--- src/rtl/ball_ctrl.sv ---
// ball_ctrl: moves the breakout ball (serve, wall/paddle bounce, loss, lives).
// Ports:
//   i_clk, i_rst_n (async, active low)
//   i_ani_stb/i_animate  movement strobe and enable
//   i_mode  0 = hold game in reset/IDLE, 1 = play
//   i_start serve request
//   i_px1/i_px2  paddle left/right edges
//   i_hit_block  OR-ed block hit code (01 flip Y, 10 flip X, 11 both)
//   o_col_detected  hit acknowledge back to the blocks
//   o_x/o_y  ball centre; o_x1/o_x2/o_y1/o_y2 ball edges
//   o_lives, o_lost (pulse while in LOST), o_game_over
module ball_ctrl #(
    parameter int S_SIZE   = 5,
    parameter int SPEED    = 1,
    parameter int D_WIDTH  = 640,
    parameter int D_HEIGHT = 480,
    parameter int P_TOP    = 460,
    parameter int LIVES    = 3
) (
    input  logic        i_clk,
    input  logic        i_rst_n,
    input  logic        i_ani_stb,
    input  logic        i_animate,
    input  logic        i_mode,
    input  logic        i_start,
    input  logic [11:0] i_px1,
    input  logic [11:0] i_px2,
    input  logic [1:0]  i_hit_block,
    output logic        o_col_detected,
    output logic [11:0] o_x,
    output logic [11:0] o_y,
    output logic [11:0] o_x1,
    output logic [11:0] o_x2,
    output logic [11:0] o_y1,
    output logic [11:0] o_y2,
    output logic [2:0]  o_lives,
    output logic        o_lost,
    output logic        o_game_over
);
    typedef enum logic [1:0] {IDLE, PLAY, LOST, GAMEOVER} state_t;

    localparam logic [12:0] SS     = 13'(S_SIZE);
    localparam logic [12:0] SP     = 13'(SPEED);
    localparam logic [12:0] X_MIN  = 13'(S_SIZE);
    localparam logic [12:0] X_MAX  = 13'(D_WIDTH - 1 - S_SIZE);
    localparam logic [12:0] Y_MIN  = 13'(S_SIZE);
    localparam logic [12:0] Y_PAD  = 13'(P_TOP - S_SIZE);
    localparam logic [12:0] PTOP   = 13'(P_TOP);
    localparam logic [12:0] Y_LOSS = 13'(D_HEIGHT - 1);
    localparam logic [11:0] X_RST  = 12'(D_WIDTH / 2);
    localparam logic [11:0] Y_RST  = 12'(P_TOP - S_SIZE - 1);
    localparam logic [2:0]  L_RST  = 3'(LIVES);

    state_t      state, state_n;
    logic [11:0] x, y, x_n, y_n;
    logic        dx, dy, dx_n, dy_n;
    logic        col, col_n;
    logic [2:0]  lives, lives_n;

    logic [12:0] x13, y13, px1_13, px2_13, sum13;
    logic [12:0] xs, ys;
    logic        pad_ok, hit_new, ndx, ndy;

    assign x13    = {1'b0, x};
    assign y13    = {1'b0, y};
    assign px1_13 = {1'b0, i_px1};
    assign px2_13 = {1'b0, i_px2};
    assign sum13  = px1_13 + px2_13;

    // Ball overlaps the paddle horizontally (edges inclusive).
    assign pad_ok  = (px1_13 <= x13 + SS) && (x13 <= px2_13 + SS);
    // A hit flips direction only on its first cycle; the ack masks the rest.
    assign hit_new = (i_hit_block != 2'b00) && !col;
    assign ndx     = dx ^ (hit_new & i_hit_block[1]);
    assign ndy     = dy ^ (hit_new & i_hit_block[0]);

    function automatic logic x_wall(input logic [12:0] p, input logic d);
        return d ? (p >= X_MAX - SP) : (p <= X_MIN + SP);
    endfunction

    // Returns {new_dir, new_pos}: clamp and bounce at a wall, else move.
    function automatic logic [12:0] x_step(input logic [11:0] p, input logic d);
        if (x_wall({1'b0, p}, d))
            return {~d, d ? X_MAX[11:0] : X_MIN[11:0]};
        return {d, d ? p + SP[11:0] : p - SP[11:0]};
    endfunction

    function automatic logic y_wall(input logic [12:0] p, input logic d, input logic pad);
        return d ? (pad && (p + SS <= PTOP) && (p + SS + SP >= PTOP))
                 : (p <= Y_MIN + SP);
    endfunction

    function automatic logic [12:0] y_step(input logic [11:0] p, input logic d, input logic pad);
        if (y_wall({1'b0, p}, d, pad))
            return {~d, d ? Y_PAD[11:0] : Y_MIN[11:0]};
        return {d, d ? p + SP[11:0] : p - SP[11:0]};
    endfunction

    always_ff @(posedge i_clk or negedge i_rst_n) begin
        if (!i_rst_n) begin
            state <= IDLE;
            x     <= X_RST;
            y     <= Y_RST;
            dx    <= 1'b1;
            dy    <= 1'b0;
            col   <= 1'b0;
            lives <= L_RST;
        end else begin
            state <= state_n;
            x     <= x_n;
            y     <= y_n;
            dx    <= dx_n;
            dy    <= dy_n;
            col   <= col_n;
            lives <= lives_n;
        end
    end

    always_comb begin
        state_n = state;
        x_n     = x;
        y_n     = y;
        dx_n    = dx;
        dy_n    = dy;
        col_n   = 1'b0;
        lives_n = lives;
        xs      = '0;
        ys      = '0;
        if (!i_mode) begin
            state_n = IDLE;
            x_n     = X_RST;
            y_n     = Y_RST;
            dx_n    = 1'b1;
            dy_n    = 1'b0;
            lives_n = L_RST;
        end else begin
            case (state)
                IDLE: begin
                    x_n  = sum13[12:1];
                    y_n  = Y_RST;
                    dx_n = 1'b1;
                    dy_n = 1'b0;
                    if (i_start) state_n = PLAY;
                end
                PLAY: begin
                    if (dy && (y13 + SS >= Y_LOSS)) begin
                        state_n = LOST;
                    end else begin
                        // Set on a new hit, held while the code stays, cleared when it drops.
                        col_n = (i_hit_block != 2'b00);
                        dx_n  = ndx;
                        dy_n  = ndy;
                        if (i_ani_stb && i_animate) begin
                            // A wall on the pre-hit direction overrides the hit flip.
                            xs = x_wall(x13, dx) ? x_step(x, dx) : x_step(x, ndx);
                            ys = y_wall(y13, dy, pad_ok) ? y_step(y, dy, pad_ok)
                                                         : y_step(y, ndy, pad_ok);
                            {dx_n, x_n} = xs;
                            {dy_n, y_n} = ys;
                        end
                    end
                end
                LOST: begin
                    lives_n = lives - 3'd1;
                    state_n = (lives == 3'd1) ? GAMEOVER : IDLE;
                end
                GAMEOVER: ;
                default: state_n = IDLE;
            endcase
        end
    end

    assign o_col_detected = col;
    assign o_x            = x;
    assign o_y            = y;
    assign o_x1           = x - SS[11:0];
    assign o_x2           = x + SS[11:0];
    assign o_y1           = y - SS[11:0];
    assign o_y2           = y + SS[11:0];
    assign o_lives        = lives;
    assign o_lost         = (state == LOST);
    assign o_game_over    = (state == GAMEOVER);
endmodule

--- config.mk ---
export PLATFORM = ihp-sg13g2
export DESIGN_NAME = ball_ctrl
export DESIGN_NICKNAME = d
export VERILOG_FILES = /design/src/rtl/ball_ctrl.sv
export SDC_FILE = /design/constraint.sdc
export NUM_CORES = 1
export LEC_CHECK = 0
export ABC_AREA = 1
export BUFFER_PORTS_ARGS = -buffer_cell sg13g2_buf_2
export CORE_MARGIN = 22
export CORE_UTILIZATION = 53
export CTS_CLUSTER_DIAMETER = 120
export DETAILED_ROUTE_END_ITERATION = 6
export PLACE_DENSITY = 0.8
export SETUP_SLACK_MARGIN = 0.1
export SYNTH_ARGS = -nofsm -noshare
export SYNTH_HDL_FRONTEND = slang
export SYNTH_SLANG_ARGS = --single-unit
--- constraint.sdc ---
create_clock -name i_clk -period 1.9 [get_ports i_clk]
set_clock_uncertainty 0.1 [all_clocks]
set_input_delay 0.19 -clock i_clk [delete_from_list [all_inputs] [get_ports i_clk]]
set_output_delay 0.19 -clock i_clk [all_outputs]
set_load 0.02 [all_outputs]
---- After elaboration in Yosys (flattened, before gate mapping) ----
Index checks and enable logic that the tools add are counted.
Widths: inputs -> output; s select.
storage, ports and cells
  bits in registers ....................... 32
  latch bits .............................. 0
  RAM bits ................................ 0
  bits in read-only memories .............. 0
  input port bits ......................... 32
  output and inout port bits .............. 78
  logic and storage cells ................. 129
  memories kept ........................... 0
operators by class
  $add $sub $neg .......................... 14
  multipliers ............................. 0
  div/mod/pow operators ................... 0
  order comparisons ....................... 8
  eq/ne operators ......................... 13
  shifts and indexed selects .............. 0
  mux-type cells .......................... 66
  bitwise gates (word level) .............. 8
  reductions and logical operators ........ 13
operators by type and width
  operator               count
  $mux 12                10
  $mux 13                8
  $pmux 12 s2            2
  $add 12x3->13 const B  3
  $mux 1                 33
  $ge 13x9->1 const B    2
  $le 12x13->1           2
  $add 12x1->12 const B  2
  $add 12x3->12 const B  2
  $le 12x3->1 const B    2
  $sub 12x1->12 const B  2
  $sub 12x3->12 const B  2
  $mux 10                2
  $mux 9                 2
  $add 12x12->13         1
  $add 13x1->13 const B  1
  $le 13x9->1 const B    1
  $ge 12x10->1 const B   1
  $ne 3x3->1 const B     4
  $reduce_and 3->1       4
  $ne 5x5->1 const B     2
  $mux 2                 4
  $logic_and 1x1->1      6
  $mux 3                 2
  other kinds (15)       22

---- Depth between registers and ports, before layout ----
Gate-level depths: netlist (run 1).
  depth after elaboration ................. 17
  gate-level depth with buffers ........... 24
  gate-level depth less buffers ........... 23

---- Least setup slack after synthesis (run 1) ----
No wires, ideal clock.
  path type ............................... flip-flop to flip-flop
  start point ............................. register y[3] (netlist: o_y[3])
  end point ............................... register dx
  arrival time ............................ 1.891 ns
  slack ................................... -0.229 ns
  stages on the path, launching flop included .. 21
  path buffers ............................ 3
  cell sequence ........................... dfrbpq_1 > buf_16 > inv_8 > a21oi_2 > nand2_2 > nor2_2 > nand2_1 > xnor2_1 > nand3_1 > nand2_2 > nand2_1 > inv_2 > nand2_2 > a21oi_2 > a21o_1 > nand2_2 > nand2_1 > buf_8 > inv_2 > buf_4 > a221oi_1
between the ends
  cells in the longest elaborated chain, start to end .. 5
ends and longest elaborated chain
  element                            line  text
  from (decl)                        55    logic [11:0] x, y, x_n, y_n;
  from (signal assigned)             111   y <= y_n;
  $add 12x3->13                      146   if (dy && (y13 + SS >= Y_LOSS)) begin
  $ge 13x9->1                        146
  $logic_and 1x1->1                  146
  $ne 3x3->1 (no source line)        --
  $reduce_and 3->1 (no source line)  --
  to (signal assigned)               112   dx <= dx_n;
  to (decl)                          56    logic dx, dy, dx_n, dy_n;
No other way between the ends.
A chain may end at the register's enable or synchronous reset.

---- Worst setup path in the final report (run 1) ----
  start point ............................. register y[2] (netlist: o_y[2])
  end point ............................... register y[7] (netlist: o_y[7])
between the ends
  cells in the longest elaborated chain, start to end .. 16
  elaborated cells on any way between the ends .. 34
  those cells by class .................... add/sub: 4; order compare: 4; eq/ne: 1; mux: 21; reduce/logical: 4
ends and longest elaborated chain
  element                                                  line     text
  $add 12x3->13                                            89, 146
  $add 13x1->13 / $le 13x9->1 (equally long branches)      89       return d ? (pad && (p + SS <= PTOP) && (p + SS + SP >= PTOP))
  $ge 13x9->1 / $logic_and 1x1->1 (equally long branches)  89
  $logic_and 1x1->1                                        89
  $mux 1                                                   89
  $mux 1                                                   94       if (y_wall({1'b0, p}, d, pad))
  $mux 1                                                   153      if (i_ani_stb && i_animate) begin
  $mux 1                                                   146
  $mux 1                                                   137      case (state)
  $mux 1                                                   129      if (!i_mode) begin
  $mux 13                                                  96       return {d, d ? p + SP[11:0] : p - SP[11:0]};
  $mux 13                                                  156      ys = y_wall(y13, dy, pad_ok) ? y_step(y, dy, pad_ok)
  $mux 12                                                  153
  $mux 12                                                  146
  $pmux 12 s2                                              137
  $mux 12                                                  129
Parallel ways exist; a longest one is shown, timed or not. The select of a mux whose other input is x is not followed.

==> results of run 1 <==
==> worst register-to-register path, stage by stage (launching register included) <==
cell      delay, ns
dfrbpq_2       0.22
a21oi_2        0.11
nand2_2        0.07
nor2_2         0.10
nand3_1        0.16
nor2_2         0.11
nand2_2        0.10
buf_1          0.09
xnor2_1        0.11
a21oi_1        0.09
nand3_1        0.13
nor2_1         0.10
nand2_2        0.06
a21oi_2        0.08
nand2_2        0.08
nor2_2         0.10
nor2b_2        0.05
buf_2          0.09
nand2_1        0.04
nand3_1        0.09
nand2_1        0.05
==> per-layer routing <==
layer	GRT usage, %	up-vias	wire, um
Metal1	-	2973	-
Metal3	14.67	349	9077
Metal2	29.17	2650	12140
Metal4	0.7922	4	2279
Metal5	0	-	27
==> cell usage after synthesis <==
| cell | instances | area share (%) |
|---|---|---|
| a21oi_1 | 32 | 3.6 |
| buf_16 | 3 | 1.7 |
| inv_1 | 89 | 6.0 |
| nand2_2 | 12 | 1.6 |
| nor2b_1 | 13 | 1.5 |
| nor2_1 | 79 | 7.1 |
| a221oi_1 | 1 | 0.18 |
| a22oi_1 | 10 | 1.4 |
| or2_1 | 2 | 0.23 |
| a21o_1 | 7 | 1.1 |
| nand2_1 | 191 | 17 |
| and2_1 | 6 | 0.68 |
| buf_8 | 4 | 1.2 |
| buf_4 | 12 | 2.2 |
| dfrbpq_1 | 32 | 20 |
| buf_1 | 9 | 0.81 |
| nand2b_1 | 21 | 2.4 |
| nand3b_1 | 1 | 0.16 |
| nor2_2 | 11 | 1.5 |
| buf_2 | 1 | 0.11 |
| xnor2_1 | 65 | 12 |
| xor2_1 | 12 | 2.2 |
| nand4_1 | 8 | 1.1 |
| nand3_1 | 58 | 6.6 |
| nor3_1 | 12 | 1.4 |
| inv_2 | 10 | 0.91 |
| a21oi_2 | 3 | 0.54 |
| inv_8 | 2 | 0.45 |
| o21ai_1 | 43 | 4.9 |
==> through the flow <==
stage,TNS [ns],hold slack [ns]
after floorplan,-2.442,0.1858
after global placement,-1.808,0.1912
after detailed placement,-3.892,0.2087
after CTS,-3.051,0.05111
after global routing,-12.34,0.06311
final,-7.665,0.06767
==> cells by family after synthesis <==
logic type      Yosys count  synth area share, %
compound gates           96                11.67
xor+xnor                 77                13.94
buf+inv                 130                13.37
flops                    32                19.55
simple gates            414                41.47
==> report_power, final <==
group          total (mW)  switching, mW  internal [mW]
clock network       0.399          0.190          0.209
registers            1.38          0.157           1.23
logic                4.81           2.89           1.92
total                6.59           3.23           3.36
==> what timing repair did <==
item / 4_1_cts / 5_1_grt
setup buffers: 42 / 21
endpoints found under the hold margin: 0 / 0
setup endpoints to repair: 40 / 44
gates resized for setup: 41 / 39
pin swaps: 16 / 24
==> flip-flops by register name, indices dropped and copies added (netlist names) <==
signal / count
o_lives: 3
state: 2
o_col_detected: 1
dx: 1
dy: 1
o_x: 12
o_y: 12
==> placed cells by master (no fill, tap or decap), drive strengths merged <==
cell type  count
buf          334
nand2        203
inv          101
nor2          90
xnor2         65
nand3         58
o21ai         43
a21oi         35
dfrbpq        32
nand2b        21
nor2b         13
xor2          12
nor3          12
a22oi         10
nand4          8
a21o           7
and2           6
or2            2
nand3b         1
a221oi         1
==> worst min path at each step <==
stage	startpoint	end	slack (ns)	depth (start not counted)
5_1_grt	i_mode	o_lives[2]	0.06	3
3_5_place_dp	o_lives[2]	o_lives[2]	0.21	1
4_1_cts	i_mode	o_lives[2]	0.05	3
2_1_floorplan	i_rst_n	dx	0.19	0
3_3_place_gp	o_lives[2]	o_lives[2]	0.19	1
6_report	i_hit_block[0]	o_col_detected	0.07	3
==> layout make-up <==
| class | count | area share (%) |
|---|---|---|
| multi-input cells | 587 | 52.12 |
| repair buffers | 319 | 25.57 |
| flip-flops and latches | 32 | 14.73 |
| inverters | 101 | 5.946 |
| clock buffers | 15 | 1.631 |
==> flow_summary.ini, run 1 <==
[sta]
max_freq_mhz = 443.8
rsz0062_at_grt = true
slew_headroom_pct = 89.56
finalCritPeriodShare_pct = 118.6
drv_fanout = 0
hold_viol_final = 0
finalSetupViolCount = 32
period_needed_ns = 2.253
worst_pin_slew_ns = 0.2618
fin_ws_ns = -0.3535
drv_slew = 0

[clock_tree]
cts.reportedPaths.clkPinSlew_ns = 0.04
cts_made_buffers = 9
clock_latency_ns = 0.23
clock-sinks = 32
cts_root_buf = buf_4
clockBufferDepth = 2
cts_tree = built
htree_levels = 3
ctsHoldBuffers = 0

[min_path]
hold_path_class = input port to flop

[place]
gp_congestion = 0.5414
dpl.hpwl_mm = 18.08
dp.cells = 976
io_buffers = 109
pre_cts_slack_ns = -0.2213
placed_area_um2 = 9662

[critical_path]
r2r_start = o_y[2]
cpPeakStageDelay_ns = 0.22
cp-start-kind = flop
cp-endpoint = o_y[7]
worst-path-stages = 20
path_common_cell = nand2_2
crit_path_top_delay_cell = dfrbpq_2
critical_path_class = flop to flop
cp-end-kind = flop
r2r-end = o_y[7]
worst-r2r-cell-count = 20
worstPathArrival_ns = 2.26
worstPathCellList = a21oi_2, nand2_2, nor2_2, nand3_1, nor2_2, nand2_2, buf_1, xnor2_1, a21oi_1, nand3_1, nor2_1, nand2_2, a21oi_2, nand2_2, nor2_2, nor2b_2, buf_2, nand2_1, nand3_1, nand2_1
path_max_fanout = 4
crit_buf_inv = 2
rrSetupSlack_ns = -0.35
crit_family = simple AND/OR/NAND/NOR gates
cp_data_required_time_ns = 1.91
worstSetupStartpoint = o_y[2]

[pwr]
ir_worst_vdd_mv = 16.53
p_per_area_nw_per_um2 = 617.0
total_power_mw = 6.589
leakage_nw = 334.8

[global_route]
grt_pass1_wl_mm = 35.40
antenna_found_initial = 0
grt_pass1_vias = 5532
grt_max_degree = 9
gr-total-overflow = 0
grt_use_total_pct = 10.69

[synthesis]
yosys.cell_types.count = 29
synth-seq-cells = 32
syn_area_per_cell_um2 = 10.71
synthesis.nets = 781
synth_cells = 749
synth_warnings = 1
seq_area_frac_synth_pct = 19.55
syn_area_um2 = 8020

[die]
fp.dieH_um = 167.0
start_util_pct = 53.96
tap_cells = 0
dieArea_um2 = 27890
io_pins = 110
core_um2 = 14860
std_cell_rows = 32
die_w_um = 167.0

[final_layout]
drive_gt1_share_pct = 22.96
stdcell_count = 1054
fill_cells = 716
seqCellArea_um2 = 1573
finalNetCount = 1082
multi_input_area_um2 = 5567
syn_to_final_growth_pct = 33.17
final_cell_area_um2 = 10680
diodes = 0
final_util_pct = 71.85

[route]
first_pass_iters = 4
wire_per_inst_um = 22.32
vias = 5976
antenna_left = 0
viasPerCell = 5.670
wirelength_mm = 23.52
drc = 0
drtIter0Drc = 476

[outcome]
outcome = complete, but fails checks
violations = negative setup slack

[run]
cap_violations = 0
No activity file was read; power rests on OpenSTA's default activity.
==> run 2: changes to the inputs <==
--- a/config.mk
+++ b/config.mk
@@ -7,12 +7,14 @@
 export LEC_CHECK = 0
 export ABC_AREA = 1
 export BUFFER_PORTS_ARGS = -buffer_cell sg13g2_buf_2
+export CORE_ASPECT_RATIO = 0.75
 export CORE_MARGIN = 22
 export CORE_UTILIZATION = 53
 export CTS_CLUSTER_DIAMETER = 120
 export DETAILED_ROUTE_END_ITERATION = 6
 export PLACE_DENSITY = 0.8
 export SETUP_SLACK_MARGIN = 0.1
+export SLEW_MARGIN = 20
 export SYNTH_ARGS = -nofsm -noshare
 export SYNTH_HDL_FRONTEND = slang
 export SYNTH_SLANG_ARGS = --single-unit
==> constraint.sdc (replaced) <==
create_clock -name i_clk -period 1.87 [get_ports i_clk]
set_clock_uncertainty 0.1 [all_clocks]
set_input_delay 0.187 -clock i_clk [delete_from_list [all_inputs] [get_ports i_clk]]
set_output_delay 0.187 -clock i_clk [all_outputs]
set_load 0.02 [all_outputs]
==> run 2 against run 1 <==
  * The run still ends with negative setup slack unresolved
  * Via count up 3.4%
  * Sequential power increased by 3%
  * Cell area up 2.3%
  * Power increased by 8.0%
  * Setup slack worse by 0.13 ns
  * Global-route usage is 0.77 points higher
  * Utilization rose by 1.0 points
  * Largest power group unchanged
==> flow_summary.ini, run 2 (synthesized netlist as in run 1, its figures left out) <==
[clock_tree]
cts_tree = built
clock-sinks = 32
clockBufferDepth = 2
clock_latency_ns = 0.17
cts.reportedPaths.clkPinSlew_ns = 0.03
cts_root_buf = buf_8
cts_made_buffers = 9
htree_levels = 3
ctsHoldBuffers = 0

[die]
tap_cells = 0
die_w_um = 186.0
fp.dieH_um = 150.5
dieArea_um2 = 28000
core_um2 = 14990
io_pins = 110
std_cell_rows = 28
start_util_pct = 53.51

[sta]
finalCritPeriodShare_pct = 126.1
hold_viol_final = 0
rsz0062_at_grt = true
drv_slew = 0
worst_pin_slew_ns = 0.2695
slew_headroom_pct = 89.25
fin_ws_ns = -0.4877
finalHoldWorstSlack_ns = 0.1001
finalSetupViolCount = 31
max_freq_mhz = 424.1
drv_fanout = 0
period_needed_ns = 2.358
setup_tns_ns = -11.66

[critical_path]
worstSetupStartpoint = o_y[3]
worstPathCellList = inv_8, a21oi_2, nand2_2, nor2_2, nand3_1, nor2_2, xnor2_1, buf_1, nand2_2, nand2_2, inv_2, nand2_2, buf_1, nand3_1, nand2_1, a21oi_2, nand2_2, nor2_2, nor2_2, nand2_2, nor2_2, buf_8, nand2_2, nand2_2
crit_buf_inv = 5
rrSetupSlack_ns = -0.49
path_common_cell = nand2_2
worstPathArrival_ns = 2.31
crit_path_top_delay_cell = dfrbpq_2
cp-endpoint = o_y[5]
r2r-end = o_y[5]
cp-start-kind = flop
cp_data_required_time_ns = 1.83
cp-end-kind = flop
worst-r2r-cell-count = 24
cpPeakStageDelay_ns = 0.21
path_max_fanout = 4
r2r_start = o_y[3]
critical_path_class = flop to flop
worst-path-stages = 24
crit_family = simple AND/OR/NAND/NOR gates

[final_layout]
final_cell_area_um2 = 10920
final_cell_mix = 203 x buf_1, 166 x nand2_1, 128 x buf_2
fill_cells = 713
drive_gt1_share_pct = 22.95
stdcell_count = 1072
final_util_pct = 72.87
syn_to_final_growth_pct = 36.18
diodes = 0
finalNetCount = 1100
layout_commonest_cell = buf_1

[min_path]
hold_path_class = input port to flop

[pwr]
leakage_nw = 332.8
total_power_mw = 7.116
ir_worst_vdd_mv = 18.59
p_per_area_nw_per_um2 = 651.6

[route]
drc = 0
wirelength_mm = 24.51
wire_per_inst_um = 22.86
antenna_left = 0
viasPerCell = 5.763
first_pass_iters = 4
drtIter0Drc = 489
vias = 6178

[global_route]
gr-total-overflow = 0
grt_use_total_pct = 11.46
antenna_found_initial = 0
grt_pass1_vias = 5757
grt_pass1_wl_mm = 37.07
grt_max_degree = 9

[run]
cap_violations = 0

[place]
io_buffers = 109
gp_congestion = 0.5353
pre_cts_slack_ns = -0.2797
dpl.hpwl_mm = 18.39
dp.cells = 996
placed_area_um2 = 9861

[outcome]
violations = negative setup slack
outcome = complete, but fails checks
[run 2: cell types whose count changed in the layout (fill, tap and decap cells not counted), sizes merged]
cell and delta:
buf +18
[run 2: tightest hold or removal path, delay by kind of cell]
family	cells	cell delay [ns]
buf+inv	2	0.10
compound gates	1	0.05
[run 2: cell type report]
cell class | count | area (um^2) | share of cell area, %
inverters | 101 | 620.5 | 5.682
flip-flops and latches | 32 | 1577 | 14.44
repair buffers | 337 | 2899 | 26.55
clock buffers | 15 | 255.8 | 2.343
multi-input cells | 587 | 5568 | 50.99
[run 2: report_power, final]
| part | total [mW] | internal [mW] | switching (mW) |
|---|---|---|---|
| sequential | 1.42 | 1.25 | 0.166 |
| combinational | 5.09 | 2.03 | 3.06 |
| clock | 0.609 | 0.389 | 0.220 |
[run 2: how the worst min path moves through the flow]
stage	slack, ns	start	cells past startpoint	endpoint
finish	0.10	i_hit_block[1]	3	o_col_detected
global placement	0.19	o_lives[2]	1	o_lives[2]
global route	0.09	i_hit_block[1]	3	o_col_detected
detailed placement	0.20	o_lives[2]	1	o_lives[2]
floorplan	0.18	i_rst_n	0	dx
CTS	0.08	i_hit_block[1]	3	o_col_detected
[run 2: what timing repair did]
action | CTS | global route
pin swaps | 21 | 19
setup buffers | 40 | 21
resized for setup | 44 | 33
setup endpoints to repair | 37 | 44
[run 2: routing by layer]
metal	part of all wire [%]	up-vias	track usage, %	wire, um
Metal5	0.34	-	0	84
Metal4	8.7	8	0.7997	2128
Metal3	42	403	17.39	10220
Metal2	49	2767	29.27	12070
Metal1	-	3000	-	-
==> run 3: changes to the inputs <==
--- a/config.mk
+++ b/config.mk
@@ -5,7 +5,6 @@
 export SDC_FILE = /design/constraint.sdc
 export NUM_CORES = 1
 export LEC_CHECK = 0
-export ABC_AREA = 1
 export BUFFER_PORTS_ARGS = -buffer_cell sg13g2_buf_2
 export CORE_ASPECT_RATIO = 0.75
 export CORE_MARGIN = 22
==> run 3 against run 2 <==
  * The flow still finishes with violations (negative setup slack)
  * Register-to-register slack improved by 0.31 ns
  * Routed wire length increased by 1.4%
  * Sequential share of layout area increased by 0.82 points
  * Hold slack improved by 0.0039 ns
  * Die area increased by 1.9%
  * Clock power increased by 2%
  * Fmax increased by 15%
  * Count of clock-buffer cells in the layout increased by 1
  * Largest cell class unchanged
  * Highest routed layer unchanged
==> flow_summary.ini, run 3 <==
[pwr]
p_int_mw = 1.942
sequentialPowerShare_pct = 34.3
ir_worst_vdd_mv = 7.994
p_sw_mw = 1.087
total_power_mw = 3.029
comb_power_share_pct = 45.2
power.share.clock_pct = 20.5
p_per_area_nw_per_um2 = 292.5
p_sw_share_pct = 35.88
leakage_nw = 360.7

[clock_tree]
clockBufferDepth = 2
cts_made_buffers = 9
htree_levels = 3
cts_tree = built
clock-sinks = 32
cts_root_buf = buf_8
ctsHoldBuffers = 0
clock_latency_ns = 0.17
cts.reportedPaths.clkPinSlew_ns = 0.03

[final_layout]
final_cell_mix = 139 x buf_1, 129 x buf_2, 84 x o21ai_1
layout_commonest_cell = buf_1
finalNetCount = 959
drive_gt1_share_pct = 21.35
diodes = 0
final_util_pct = 68.18
syn_to_final_growth_pct = 25.95
stdcell_count = 932

[route]
first_pass_iters = 5
vias = 6065
drtIter0Drc = 538
viasPerCell = 6.508
drc = 0
antenna_left = 0
wirelength_mm = 24.86
wire_per_inst_um = 26.67

[synthesis]
yosysTopAreaCellShare_pct = 19.07
synth-seq-cells = 32
syn_area_um2 = 8223
syn_area_per_cell_um2 = 11.48
synthesis.nets = 748
yosys.cell_types.count = 35
synth_cells = 716
yosys-top-cells-area = dfrbpq_1 19%, xnor2_1 11%, o21ai_1 9.3%
ys_top_cells_by_count = 84 x o21ai_1, 61 x xnor2_1, 60 x nand2_1, 60 x nor2_1, 51 x inv_1
synth_ff_type = dfrbpq_1
seq_area_frac_synth_pct = 19.07
synth_most_common_cell = o21ai_1
synth_warnings = 1
synth_top_area_cell = dfrbpq_1

[critical_path]
rrSetupSlack_ns = -0.18
r2r-end = o_y[2]
path_max_fanout = 5
cp_data_required_time_ns = 1.81
cp-end-kind = flop
worst-r2r-cell-count = 13
r2r_start = o_x[0]
worstPathArrival_ns = 1.99
cp-start-kind = flop
critical_path_class = flop to flop

[die]
dieArea_um2 = 28530
tap_cells = 0
core_um2 = 15190
die_w_um = 187.8
std_cell_rows = 28
start_util_pct = 54.13
fp.dieH_um = 151.9
io_pins = 110

[place]
dpl.hpwl_mm = 19.34
pre_cts_slack_ns = -0.1876
io_buffers = 109
dp.cells = 880
gp_congestion = 0.5523

[outcome]
violations = negative setup slack
outcome = complete, but fails checks

[sta]
finalCritPeriodShare_pct = 109.4
max_freq_mhz = 488.8
finalHoldWorstSlack_ns = 0.1040
fin_ws_ns = -0.1760
slew_headroom_pct = 87.31
worst_pin_slew_ns = 0.3183
finalSetupViolCount = 10
drv_fanout = 0
drv_slew = 0
period_needed_ns = 2.046
hold_viol_final = 0
rsz0062_at_grt = true

[global_route]
grt_max_degree = 9
antenna_found_initial = 0
grt_pass1_vias = 5542
grt_use_total_pct = 10.79
grt_pass1_wl_mm = 36.53
gr-total-overflow = 0

[min_path]
hold_start = i_hit_block[0]
hold_path_class = input port to flop
min_to = o_col_detected
worstHoldPathCells = 3

[run]
cap_violations = 0
-- run 3: critical path: stages (launching register included) --
cell and delay [ns]:
dfrbpq_2 0.22, a21oi_2 0.10, or4_1 0.31, nor2_1 0.10
a221oi_1 0.15, buf_1 0.10, buf_1 0.06, a221oi_1 0.12
and2_2 0.16, buf_1 0.08, a21oi_2 0.09, buf_1 0.08
or4_1 0.20, o21ai_1 0.04
-- run 3: power groups by stage --
stage / clock (mW) / sequential [mW] / combinational (mW)
CTS: 0.625 / 1.04 / 1.26
finish: 0.622 / 1.04 / 1.37
detailed placement: 0 / 1.05 / 1.20
floorplan: 0 / 1.05 / 0.795
global placement: 0 / 1.04 / 1.17
global route: 0.656 / 1.04 / 1.47
-- run 3: what timing repair did --
action,in CTS,in global routing
pin swaps,15,30
setup endpoints to repair,24,32
cloned,0,0
resized for setup,12,51
setup buffers,18,18
-- run 3: logic make-up (layout without fill, tap and decap cells) --
group / count (synthesis) / after routing / synth area share, %
compound gates: 191 / 191 / 23.71
buf+inv: 122 / 338 / 12.00
xor+xnor: 74 / 74 / 13.06
flops: 32 / 32 / 19.07
mux: 2 / 2 / 0.4414
simple gates: 295 / 295 / 31.71
-- run 3: stage by stage --
step,setup TNS [ns],cell area [um^2]
2_1_floorplan,0,8256
5_1_grt,-2.640,10360
4_1_cts,-1.076,9919
3_5_place_dp,-1.397,9484
6_report,-1.377,10360
3_3_place_gp,-0.7598,9484
-- run 3: layout make-up --
type / instances / area (um^2)
Inverter: 51 / 286.7
Sequential cell: 32 / 1580
Timing Repair Buffer: 271 / 2411
Multi-Input combinational cell: 562 / 5815
Clock buffer: 16 / 263.1
Fill cell: 809 / 4834
-- run 3: layer usage --
layer / track usage [%] / wire, um
Metal4: 0.09353 / 1948
Metal2: 25.72 / 11530
Metal5: 0 / 75
Metal3: 18.18 / 11300
-- run 3: how the worst max path moves through the flow --
stage | startpoint | to | slack (ns)
after floorplan | o_x[3] | dy | 0.04
after global placement | o_x[0] | o_y[0] | -0.11
after detailed placement | o_x[5] | o_y[10] | -0.19
after CTS | o_x[3] | o_y[0] | -0.14
after global routing | o_x[3] | o_y[0] | -0.28
final | o_x[0] | o_y[2] | -0.18
